--- config.mk ---
export PLATFORM = ihp-sg13g2
export DESIGN_NAME = serial_frame_rx_flat
export DESIGN_NICKNAME = d
export VERILOG_FILES = /design/src/rtl/serial_frame_rx_if.sv /design/src/rtl/serial_frame_rx.sv /design/src/flat_wrapper.sv
export SDC_FILE = /design/constraint.sdc
export NUM_CORES = 1
export LEC_CHECK = 0
export ABC_AREA = 1
export BUFFER_PORTS_ARGS = -buffer_cell sg13g2_buf_4
export CORE_AREA = 20 20 83 86
export CTS_BUF_LIST = sg13g2_buf_2
export DETAILED_ROUTE_END_ITERATION = 8
export DIE_AREA = 0 0 103 106
export PLACE_DENSITY = 0.49
export SLEW_MARGIN = 20
export SYNTH_ARGS = -nofsm -noshare
export SYNTH_HDL_FRONTEND = slang
export SYNTH_SLANG_ARGS = --single-unit
--- constraint.sdc ---
create_clock -name clk -period 1 [get_ports clk]
set_input_delay 0.2 -clock clk [delete_from_list [all_inputs] [get_ports clk]]
set_output_delay 0.2 -clock clk [all_outputs]
set_load 0.02 [all_outputs]
--- src/rtl/serial_frame_rx_if.sv ---
// ============================================================================
// Module   : serial_frame_rx_if
// Purpose  : Serial line, parallel valid/ready word and status signals of
//            serial_frame_rx.
// Revision : 1.0 - initial release
// ============================================================================
`default_nettype none

interface serial_frame_rx_if #(
    parameter int NBITS = 4
) ();
    logic             si;
    logic [NBITS-1:0] dout;
    logic             dvalid;
    logic             dready;
    logic             busy;
    logic             frame_err;
    logic             overrun;

    // master: the receiver; slave: line driver plus word consumer
    modport master (
        input  si,
        input  dready,
        output dout,
        output dvalid,
        output busy,
        output frame_err,
        output overrun
    );

    modport slave (
        output si,
        output dready,
        input  dout,
        input  dvalid,
        input  busy,
        input  frame_err,
        input  overrun
    );
endinterface

`default_nettype wire

--- src/rtl/serial_frame_rx.sv ---
// ============================================================================
// Module   : serial_frame_rx
// Purpose  : One-sample-per-clock serial frame receiver (start, NBITS data
//            LSB first, optional even parity, stop) with a valid/ready output.
//            Optional feature macro: PARITY_EN (adds the parity bit/state).
// Revision : 1.0 - initial release
// ============================================================================
`default_nettype none

module serial_frame_rx #(
    parameter int NBITS = 4
) (
    input  wire logic          clk,
    input  wire logic          rst_n,
    serial_frame_rx_if.master  bus
);

    localparam int                 c_CNT_W = $clog2(NBITS + 1);
    localparam logic [c_CNT_W-1:0] c_LAST  = c_CNT_W'(NBITS - 1);

`ifdef PARITY_EN
    typedef enum logic [1:0] {
        S_IDLE   = 2'd0,
        S_DATA   = 2'd1,
        S_PARITY = 2'd2,
        S_STOP   = 2'd3
    } state_t;
`else
    typedef enum logic [1:0] {
        S_IDLE   = 2'd0,
        S_DATA   = 2'd1,
        S_STOP   = 2'd3
    } state_t;
`endif

    state_t             r_state;
    state_t             w_next;
    logic [c_CNT_W-1:0] r_cnt;
    logic [NBITS-1:0]   r_shift;
    logic [NBITS-1:0]   w_shift_next;
    logic [NBITS-1:0]   r_dout;
    logic               r_dvalid;
    logic               r_frame_err;
    logic               r_overrun;
    logic               w_stop;
    logic               w_par_ok;
    logic               w_good;
    logic               w_load;
`ifdef PARITY_EN
    logic               r_par;
`endif

    // New bits enter at the MSB so that after NBITS shifts bit 0 is the first one sent
    generate
        if (NBITS == 1) begin : g_shift_one
            assign w_shift_next = bus.si;
        end else begin : g_shift_multi
            assign w_shift_next = {bus.si, r_shift[NBITS-1:1]};
        end
    endgenerate

    always_comb begin
        w_next = r_state;
        case (r_state)
            S_IDLE: begin
                if (!bus.si) begin
                    w_next = S_DATA;
                end
            end
            S_DATA: begin
                if (r_cnt == c_LAST) begin
`ifdef PARITY_EN
                    w_next = S_PARITY;
`else
                    w_next = S_STOP;
`endif
                end
            end
`ifdef PARITY_EN
            S_PARITY: w_next = S_STOP;
`endif
            S_STOP:   w_next = S_IDLE;
            default:  w_next = S_IDLE;
        endcase
    end

    always_comb begin
        w_stop   = (r_state == S_STOP);
`ifdef PARITY_EN
        w_par_ok = ~(^r_shift ^ r_par);
`else
        w_par_ok = 1'b1;
`endif
        w_good   = w_stop && bus.si && w_par_ok;
        // Accepting the held word on the same edge frees the register for the new one
        w_load   = w_good && (!r_dvalid || bus.dready);
    end

    always_ff @(posedge clk) begin
        if (!rst_n) begin
            r_state <= S_IDLE;
        end else begin
            r_state <= w_next;
        end
    end

    always_ff @(posedge clk) begin
        if (!rst_n) begin
            r_cnt       <= '0;
            r_shift     <= '0;
            r_dout      <= '0;
            r_dvalid    <= 1'b0;
            r_frame_err <= 1'b0;
            r_overrun   <= 1'b0;
`ifdef PARITY_EN
            r_par       <= 1'b0;
`endif
        end else begin
            r_frame_err <= w_stop && !w_good;
            r_overrun   <= w_good && !w_load;

            if (r_state == S_IDLE && !bus.si) begin
                r_cnt <= '0;
            end else if (r_state == S_DATA) begin
                r_cnt   <= r_cnt + 1'b1;
                r_shift <= w_shift_next;
            end

`ifdef PARITY_EN
            if (r_state == S_PARITY) begin
                r_par <= bus.si;
            end
`endif

            if (w_load) begin
                r_dout   <= r_shift;
                r_dvalid <= 1'b1;
            end else if (r_dvalid && bus.dready) begin
                r_dvalid <= 1'b0;
            end
        end
    end

    assign bus.dout      = r_dout;
    assign bus.dvalid    = r_dvalid;
    assign bus.busy      = (r_state != S_IDLE);
    assign bus.frame_err = r_frame_err;
    assign bus.overrun   = r_overrun;

endmodule

`default_nettype wire
--- src/flat_wrapper.sv ---
// flat-port wrapper written by rule: the top's interface ports become plain ports
module serial_frame_rx_flat 
#(
    parameter int NBITS = 4
)
  (clk, rst_n, bus_si, bus_dready, bus_dout, bus_dvalid, bus_busy, bus_frame_err, bus_overrun);
  serial_frame_rx_if #(.NBITS(NBITS)) bus_i ();
  input  wire logic clk;
  input  wire logic rst_n;
  input wire logic [$bits(bus_i.si)-1:0] bus_si;
  input wire logic [$bits(bus_i.dready)-1:0] bus_dready;
  output wire logic [$bits(bus_i.dout)-1:0] bus_dout;
  output wire logic [$bits(bus_i.dvalid)-1:0] bus_dvalid;
  output wire logic [$bits(bus_i.busy)-1:0] bus_busy;
  output wire logic [$bits(bus_i.frame_err)-1:0] bus_frame_err;
  output wire logic [$bits(bus_i.overrun)-1:0] bus_overrun;
  assign bus_i.si = bus_si;
  assign bus_i.dready = bus_dready;
  assign bus_dout = bus_i.dout;
  assign bus_dvalid = bus_i.dvalid;
  assign bus_busy = bus_i.busy;
  assign bus_frame_err = bus_i.frame_err;
  assign bus_overrun = bus_i.overrun;
  serial_frame_rx #(.NBITS(NBITS)) u_core (.clk(clk), .rst_n(rst_n), .bus(bus_i));
endmodule
# ---- Word-level counts from Yosys, hierarchy flattened
# Index checks and enable logic that the tools add are counted.
dict set report classes {
  n_addsub 1
  n_eq_ne 5
  mux 5
  n_bitwise 2
  n_reduce_logical 17
}
# op count
set ops {}
lappend ops {{logical AND 1 bit} 6}
lappend ops {{zero test 1 bit} 4}
lappend ops {{two-way mux 2 bit} 2}
lappend ops {{case mux 2 bit (2 select lines)} 1}
lappend ops {{AND reduction 2 bit} 2}
lappend ops {{nonzero test 2 bit} 2}
lappend ops {{adder 3 x 1 -> 3 bit, second input constant} 1}
lappend ops {{== test 3 x 2 -> 1 bit, second input constant} 1}
lappend ops {{== test 2 x 1 -> 1 bit, second input constant} 1}
lappend ops {{== test 2 bit, second input constant} 1}
lappend ops {{zero test 2 bit} 1}
lappend ops {{two-way mux 1 bit} 2}
lappend ops {{inequality test 2 x 1 -> 1 bit, second input constant} 1}
lappend ops {{inequality test 2 bit, second input constant} 1}
lappend ops {{inverter 1 bit} 2}
lappend ops {{OR reduction 2 bit} 1}
lappend ops {{logical OR 1 bit} 1}
dict set report word_totals {
  reg_bits 16
  input_bits 4
  output_inout_bits 8
  wordCells 37
}

# ---- Logic depth before layout (Yosys ltp)
# Gate-level depths: netlist (run 1).
dict set report logic_depth {
  depth_word 5
  ltp_mapped 6
  mapped_depth_nobuf 6
}

# ---- Least setup slack after synthesis (run 1)
# OpenSTA, ideal clock, no wires.
dict set report synth_path {
  path_type {register to register}
  start {reg u_core.r_state[0]}
  end {reg u_core.r_cnt[1]}
  setup_time_ps 124
  arrival_time_ps 608
  required_ps 876
  setup_slack_ps 268
  stages_incl_launch_ff 7
  path_buffers 0
  synth_period_minus_slack_ps 732
  path_cell_list {dfrbpq_1 -> inv_4 -> nor2_2 -> inv_4 -> nor2b_2 -> xnor2_1 -> nor2_1}
}
dict set report synth_via {
  elab_chain_len 3
  elab_cells_between_ends 4
  cone_classes {eq/ne: 1; reduce/logical: 3}
}
# element line
set synth_rtl {}
lappend synth_rtl {{start, declared} serial_frame_rx.sv:36} ;# state_t r_state;
lappend synth_rtl {{start signal, assigned} serial_frame_rx.sv:103} ;# r_state <= w_next;
lappend synth_rtl {{zero test 2 bit} serial_frame_rx.sv:122} ;# if (r_state == S_IDLE && !bus.si) begin
lappend synth_rtl {{logical AND 1 bit} serial_frame_rx.sv:122}
lappend synth_rtl {{OR reduction 2 bit (no source line)} n/a}
lappend synth_rtl {{end signal, assigned} serial_frame_rx.sv:125} ;# r_cnt <= r_cnt + 1'b1;
lappend synth_rtl {{end, declared} serial_frame_rx.sv:38} ;# logic [c_CNT_W-1:0] r_cnt;
# Parallel ways exist; a longest one is shown, timed or not.
# A chain may end at the register's enable or synchronous reset.

# ---- Final worst setup path (run 1)
dict set report layout_path {
  start {reg u_core.r_state[1]}
  end {out bus_busy}
}
dict set report layout_via {
  elab_chain_len 1
}
# element line
set layout_rtl {}
lappend layout_rtl {{nonzero test 2 bit} serial_frame_rx.sv:146} ;# assign bus.busy = (r_state != S_IDLE);
lappend layout_rtl {{end, declared} flat_wrapper.sv:14} ;# output wire logic [$bits(bus_i.busy)-1:0] bus_busy;
# No other way between the ends.

==> results of run 1 <==
cell families (layout without fill, tap and decap cells):
logic type	Yosys count	in the layout	synth area share
AND/OR/NAND/NOR	35	35	0.225
other	1	16	0.00573
AO/OA/AOI/OAI	12	12	0.0860
buffers and inverters	10	27	0.0530
flip-flops	16	16	0.619
XOR/XNOR	1	1	0.0115
flip-flops by register name, indices dropped and copies added, names as in the netlist:
signal and flops:
u_core.bus.frame_err 1, u_core.bus.dout 4, u_core.bus.dvalid 1, u_core.r_cnt 3
u_core.r_shift 4, u_core.r_state 2, u_core.bus.overrun 1
critical path, stage by stage (launching register included):
cell and delay (ns):
dfrbpq_1 0.21, inv_1 0.07, nand2_1 0.08, buf_4 0.10
cell type report:
cell class                      count  share of cell area
Timing Repair Buffer               13               0.110
Inverter                            9              0.0377
Sequential cell                    16               0.494
Clock buffer                        5              0.0286
Multi-Input combinational cell     48               0.257
Tie cell                           16              0.0731
worst paths after layout:
kind,from,end
worst min-delay path,bus_si,u_core.bus.frame_err
worst min register to register,u_core.bus.dout[0],u_core.bus.dout[0]
worst max-delay path,u_core.r_state[1],bus_busy
worst max register to register,u_core.r_state[0],u_core.r_shift[1]
synth_stat cells (all sizes together):
library cell  instances
a21oi                 7
xnor2                 1
nor3                  2
tiehi                 1
inv                   9
nand2                15
nor2b                 2
nor2                 11
nand2b                1
nand3                 2
dfrbpq               16
nor4                  2
o21ai                 5
buf                   1
per-layer routing:
metal	up-vias	wire length, um
Metal2	203	984
Metal1	300	-
Metal3	2	867
Metal4	0	2
Metal5	-	0
placed cells by master (no fill, tap or decap):
cell type	count
dfrbpq_1	16
a21oi_1	7
nor2b_2	2
inv_4	2
buf_4	11
nand3_1	2
buf_1	2
nor4_1	2
nor3_1	2
xnor2_1	1
o21ai_1	5
tiehi	16
inv_1	7
nand2_1	15
nand2b_1	1
nor2_2	1
nor2_1	10
buf_2	5
through the flow:
| step | hold WS (ns) | util | cells | cell area, um2 |
|---|---|---|---|---|
| CTS | 0.167 | 0.421 | 107 | 1590 |
| detailed placement | 0.303 | 0.409 | 102 | 1540 |
| global route | 0.155 | 0.421 | 107 | 1590 |
| floorplan | 0.261 | - | 90 | 1380 |
| global placement | 0.307 | 0.409 | 102 | 1540 |
| finish | 0.174 | 0.421 | 107 | 1590 |
power by group through the flow:
| stage | Clock [uW] | Sequential [uW] | Combinational [uW] |
|---|---|---|---|
| finish | 237 | 888 | 58.7 |
| global route | 276 | 888 | 67.2 |
| CTS | 247 | 888 | 59.1 |
| detailed placement | 0 | 901 | 58.7 |
| global placement | 0 | 901 | 58.5 |
| floorplan | 0 | 900 | 39.1 |
==> impl_metrics.csv, run 1 <==
group,metric,value,unit
pwr,vdd_drop_max,2540,uV
route,drtIter0Drc,27,
global_routing,grt_max_degree,9,
clocking,cts_tree,"done",
timing,skew,0.00489,ns
placed_design,dp_hpwl,1460,um
timing,slew-limit-headroom,0.931,
critical_path,cp.required,0.80,ns
placed_design,numPortBuffers,11,
global_routing,first_global_vias,542,
floorplanning,fp.dieW,103,um
layout,final-seq-area,784,um2
clocking,cts_hold_buf,0,
layout,area_growth,25.4,%
layout,nets,113,
yosys,yosys_register_bits,16,
route,drt-vias-per-instance,4.72,
clocking,cts_buffer_depth,2,
pwr,p_comb_frac,0.050,
floorplanning,start_util,0.336,
floorplanning,io_pins,12,
global_routing,use_metal3,0.0458,
placed_design,gp_congestion,0.468,
timing,rsz0062_at_grt,"false",
timing,final-setup-viol-count,0,
global_routing,metal4_usage,0,
timing,hold_viol_final,0,
timing,drv_fanout,0,
clocking,cts.repair.resized,0,
flow_run,cap_violations,0,
placed_design,dp_slack,0.132,ns
critical_path,worstPathArrival,0.64,ns
global_routing,grt_pass1_wl,3150,um
yosys,yosys.area.top_type_share,0.619,
yosys,synthTopCellsByArea,"dfrbpq_1 62%, nand2_1 8.6%, nor2_1 5.7%",
critical_path,rr_worst_depth,5,
global_routing,grt.overflow.total,0,
route,totalWireLength,1860,um
yosys,yosysTopAreaCell,"dfrbpq_1",
timing,slew_violations,0,
route,wl_per_cell,17.3,um
floorplanning,die-area,10900,um2
timing,finalWorstSetupSlack,0.159,ns
layout,multiInputGateArea,408,um2
clocking,h-tree-depth,2,
global_routing,grtUsageTotal,0.0294,
floorplanning,fp.dieH,106,um
yosys,ys.warnings.count,1,
clocking,cts_made_buffers,5,
floorplanning,core-area,3770,um2
clocking,cts.reportedPaths.clkPinSlew,0.05,ns
route,ant_nets,0,
pwr,power.density,746,nW/um2
route,drc,0,
clocking,cts.sinks,16,
layout,diodes,0,
route,drt_pass1_iterations,3,
yosys,yosys.cell_types.count,16,
global_routing,metal2_usage,0.0763,
critical_path,rrSetupSlack,0.20,ns
clocking,cts_setup_buffers,0,
pwr,swShare,0.152,
pwr,p_sw,180,uW
timing,min_period,0.841,ns
pwr,leakagePower,0.140,uW
floorplanning,rows,16,
pwr,p_total,1180,uW
yosys,avgSynthCellArea,16.9,um2
yosys,syn-cell-area,1270,um2
clocking,clk_latency,0.19,ns
hold_path,hold_class,"in -> reg",
route,route.vias.total,505,
outcome,status,"complete, no violations",
critical_path,crit_fanout,4,
critical_path,worst_setup_path_end_kind,"output pin",
timing,post-route-period-util,0.841,
yosys,syn-instance-count,75,
hold_path,whs_path_depth,2,
clocking,cts_root_buffer,"buf_2",
floorplanning,num_tap_cells,0,
global_routing,antenna_found_initial,0,
pwr,p_clk_frac,0.200,
global_routing,top_usage_layer,"Metal2",
yosys,ys_seq_area_frac,0.619,
critical_path,critPathKind,"reg -> out",
layout,drive_gt1_frac,0.196,
critical_path,start_kind,"register",
timing,worst_slew_pin_slew,0.172,ns
pwr,power.internal,1000,uW
timing,fmax,1190,MHz
timing,tns,0,ns
pwr,seqPwrFrac,0.750,
layout,nFillCells,247,
Power figures use the tool's default switching activity.
==> run 2, diff against run 1 <==
- clock period: 1 -> 0.8 ns (I/O delays scaled with it)
==> impl_metrics.csv, run 2 (same netlist as run 1, synthesis figures left out) <==
group,metric,value,unit
floorplanning,num_tap_cells,0,
floorplanning,die-area,10900,um2
timing,min_period,0.774,ns
route,drt-vias-per-instance,4.68,
timing,final-setup-viol-count,0,
placed_design,gp_congestion,0.463,
clocking,cts_tree,"done",
timing,rsz0062_at_grt,"true",
floorplanning,io_pins,12,
clocking,cts.sinks,16,
floorplanning,core-area,3770,um2
pwr,vdd_drop_max,11600,uV
critical_path,cp.required,0.87,ns
route,drt_pass1_iterations,4,
route,ant_nets,0,
clocking,cts_root_buffer,"buf_2",
critical_path,max_stage_delay,0.20,ns
critical_path,critPathKind,"reg -> reg",
placed_design,dp_hpwl,1470,um
critical_path,worstPathArrival,0.85,ns
timing,skew,0.00284,ns
critical_path,worst_path_max_delay_cell,"dfrbpq_2",
route,drtIter0Drc,11,
timing,hold_viol_final,0,
timing,fmax,1290,MHz
layout,final-seq-area,787,um2
floorplanning,rows,16,
clocking,h-tree-depth,2,
timing,drv_fanout,0,
layout,nFillCells,237,
timing,worst_slew_pin_slew,0.132,ns
layout,diodes,0,
global_routing,grt_pass1_wl,3380,um
route,drc,0,
floorplanning,fp.dieH,106,um
global_routing,grt.overflow.total,0,
clocking,cts_made_buffers,5,
pwr,power.density,863,nW/um2
outcome,status,"complete, no violations",
layout,multiInputGateArea,435,um2
layout,drive_gt1_frac,0.299,
flow_run,cap_violations,0,
route,totalWireLength,2010,um
pwr,leakagePower,0.135,uW
global_routing,antenna_found_initial,0,
hold_path,hold_class,"in -> reg",
layout,nets,123,
floorplanning,fp.dieW,103,um
timing,slew_violations,0,
critical_path,crit_fanout,8,
layout,final_common_cell,"tiehi",
clocking,clk_latency,0.18,ns
layout,fin_util,0.458,
layout,instances_no_fill,117,
critical_path,worst_setup_path_end_kind,"register",
timing,slew-limit-headroom,0.947,
global_routing,first_global_vias,593,
critical_path,cp_cell_sequence,"nand3_1 > nor2b_2 > buf_8 > nand2b_1 > nand2_1 > nor2_1",
global_routing,grt_max_degree,9,
layout,final_cell_mix,"16 x tiehi, 14 x dfrbpq_1, 11 x buf_4",
route,wl_per_cell,17.2,um
timing,fin_hold_ws,0.144,ns
clocking,cts_buffer_depth,2,
placed_design,numPortBuffers,11,
layout,area_growth,36.5,%
route,route.vias.total,548,
global_routing,grtUsageTotal,0.0301,
timing,post-route-period-util,0.968,
placed_design,dp.cells,105,
floorplanning,start_util,0.336,
critical_path,start_kind,"register",
clocking,cts.reportedPaths.clkPinSlew,0.05,ns
-- run 2: critical path: cells and delay by family (launching register included) --
| family | cells | cell delay [ns] |
|---|---|---|
| and+or+nand+nor | 5 | 0.36 |
| buffers and inverters | 1 | 0.10 |
| DFF | 1 | 0.20 |
-- run 2: routing by layer --
layer   up-vias  wire length (um)  global-route usage
Metal5        -                 0                   0
Metal4        0                32                   0
Metal3        8               873              0.0490
Metal2      221              1100              0.0749
Metal1      319                 -                   -
-- run 2: timing repair --
action / 4_1_cts / 5_1_grt
setup endpoints to repair: 5 / 10
endpoints found under the hold margin: 0 / 0
gates resized for setup: 2 / 8
pin swaps: 1 / 5
hold buffers: 0 / 0
gates cloned: 0 / 0
setup buffers: 2 / 5
-- run 2: area by class of cell --
cell class                 count  area share
timing repair buffer          23       0.165
multi-input combinational     48       0.252
tie                           16      0.0672
sequential                    16       0.455
inverter                       9      0.0346
clock buffer                   5      0.0262
-- run 2: through the flow --
| step | setup TNS [ns] | worst slack [ns] | power [uW] | area (um2) |
|---|---|---|---|---|
| finish | 0 | 0.0256 | 1490 | 1730 |
| global route | -0.203 | -0.0358 | 1550 | 1730 |
| CTS | -0.00553 | -0.00553 | 1490 | 1650 |
| detailed placement | -0.0243 | -0.0173 | 1210 | 1580 |
| global placement | 0 | 0.0239 | 1210 | 1580 |
| floorplan | 0 | 0.0675 | 1170 | 1380 |
-- run 2: worst paths after layout --
kind | startpoint | end | slack (ns) | cells past startpoint
setup / recovery | u_core.r_state[1] | u_core.bus.dout[0] | 0.03 | 6
hold / removal | rst_n | u_core.r_shift[3] | 0.14 | 3
setup reg to reg | u_core.r_state[1] | u_core.bus.dout[0] | 0.03 | 6
hold reg to reg | u_core.r_state[0] | u_core.bus.frame_err | 0.31 | 2
-- run 2: power by group --
part	total (uW)	internal (uW)	switching, uW
sequential	1110	1110	7.37
clock	289	123	165
combinational	91.5	40.0	51.5
==> run 3, diff against run 2 <==
--- a/config.mk
+++ b/config.mk
@@ -13,3 +13,2 @@
 export DIE_AREA = 0 0 103 106
-export PLACE_DENSITY = 0.49
 export SLEW_MARGIN = 20
--- a/constraint.sdc
+++ b/constraint.sdc
@@ -3,2 +3,2 @@
 set_output_delay 0.16 -clock clk [all_outputs]
-set_load 0.02 [all_outputs]
+set_load 0.1 [all_outputs]
==> impl_metrics.csv, run 3 (same netlist as run 1, synthesis figures left out) <==
group,metric,value,unit
floorplanning,rows,16,
global_routing,grtUsageTotal,0.0275,
timing,final-setup-viol-count,0,
flow_run,cap_violations,0,
clocking,cts_buffer_depth,2,
route,drtIter0Drc,9,
clocking,cts_root_buffer,"buf_2",
clocking,cts.reportedPaths.clkPinSlew,0.04,ns
timing,skew,0.00957,ns
critical_path,critPathKind,"reg -> out",
pwr,vdd_drop_max,6150,uV
placed_design,place_area,1570,um2
floorplanning,num_tap_cells,0,
timing,rsz0062_at_grt,"true",
route,ant_nets,0,
floorplanning,io_pins,12,
route,wl_per_cell,16.3,um
layout,fin_util,0.465,
global_routing,first_global_vias,528,
hold_path,hold_start,"bus_si",
critical_path,critPathLaunch,"u_core.r_state[1]",
clocking,h-tree-depth,2,
layout,final_common_cell,"tiehi",
placed_design,gp_congestion,0.484,
route,drc,0,
clocking,cts_made_buffers,5,
global_routing,grt.overflow.total,0,
layout,diodes,0,
placed_design,dp_hpwl,1450,um
route,route.vias.total,560,
layout,nets,123,
critical_path,crit_fanout,4,
critical_path,cp.required,0.64,ns
layout,drive_gt1_frac,0.319,
floorplanning,core-area,3770,um2
timing,tns,0,ns
timing,slew-limit-headroom,0.939,
layout,instances_no_fill,119,
clocking,clk_latency,0.19,ns
clocking,cts.sinks,16,
route,totalWireLength,1940,um
timing,hold_viol_final,0,
outcome,status,"complete, no violations",
layout,area_growth,38.7,%
floorplanning,start_util,0.336,
timing,fin_hold_ws,0.133,ns
timing,post-route-period-util,0.956,
layout,final_cell_area,1760,um2
hold_path,hold_class,"in -> reg",
global_routing,grt_max_degree,9,
timing,slew_violations,0,
floorplanning,die-area,10900,um2
floorplanning,fp.dieW,103,um
route,drt_pass1_iterations,3,
critical_path,reg2reg_from,"u_core.r_state[0]",
route,drt-vias-per-instance,4.71,
critical_path,start_kind,"register",
global_routing,grt_pass1_wl,3080,um
clocking,cts_tree,"done",
timing,drv_fanout,0,
critical_path,worst_setup_path_end_kind,"output pin",
pwr,leakagePower,0.135,uW
placed_design,dp.cells,103,
placed_design,numPortBuffers,11,
timing,min_period,0.765,ns
clocking,cts_hold_buf,0,
pwr,power.density,889,nW/um2
layout,final_cell_mix,"16 x tiehi, 13 x dfrbpq_1, 10 x buf_4",
timing,fmax,1310,MHz
global_routing,antenna_found_initial,0,
floorplanning,fp.dieH,106,um
critical_path,worstPathArrival,0.60,ns
timing,worst_slew_pin_slew,0.152,ns
==> run 3: area by class of cell <==
cell class / instances / area (um2)
fill: 227 / 2020
sequential: 16 / 789
multi-input combinational: 48 / 434
timing repair buffer: 23 / 292
tie: 16 / 116
clock buffer: 7 / 63.5
inverter: 9 / 61.7
==> run 3: report_power, final <==
part / switching [uW] / internal [uW]
logic: 59.7 / 42.3
clock network: 176 / 171
registers: 7.69 / 1100
total: 243 / 1320
==> run 3: critical path: stages, from the launching register on <==
cell	delay (ns)
dfrbpq_2	0.20
inv_2	0.05
nand2_2	0.06
buf_8	0.11
==> run 3: what timing repair did <==
action | 4_1_cts | 5_1_grt
gates resized for setup | 1 | 9
endpoints found under the setup margin | 1 | 9
setup buffers | 1 | 8
pin swaps | 0 | 4
==> run 3: final timing paths <==
| path | to | slack [ns] | depth (start not counted) |
|---|---|---|---|
| setup reg to reg | u_core.bus.dout[1] | 0.05 | 6 |
| hold / removal | u_core.bus.frame_err | 0.13 | 2 |
| setup / recovery | bus_busy | 0.04 | 3 |
| hold reg to reg | u_core.bus.overrun | 0.31 | 2 |
==> run 3: per-stage QoR <==
stage | worst slack, ns | total power, uW
2_1_floorplan | -0.0676 | 1180
3_3_place_gp | 0.0224 | 1210
3_5_place_dp | 0.000621 | 1210
4_1_cts | 0.00298 | 1560
5_1_grt | -0.0161 | 1620
6_report | 0.0352 | 1560
==> run 3: layer usage <==
layer | GRT usage | routed length, um
Metal2 | 0.0754 | 1130
Metal3 | 0.0398 | 795
Metal4 | 0 | 18
Metal5 | 0 | 0
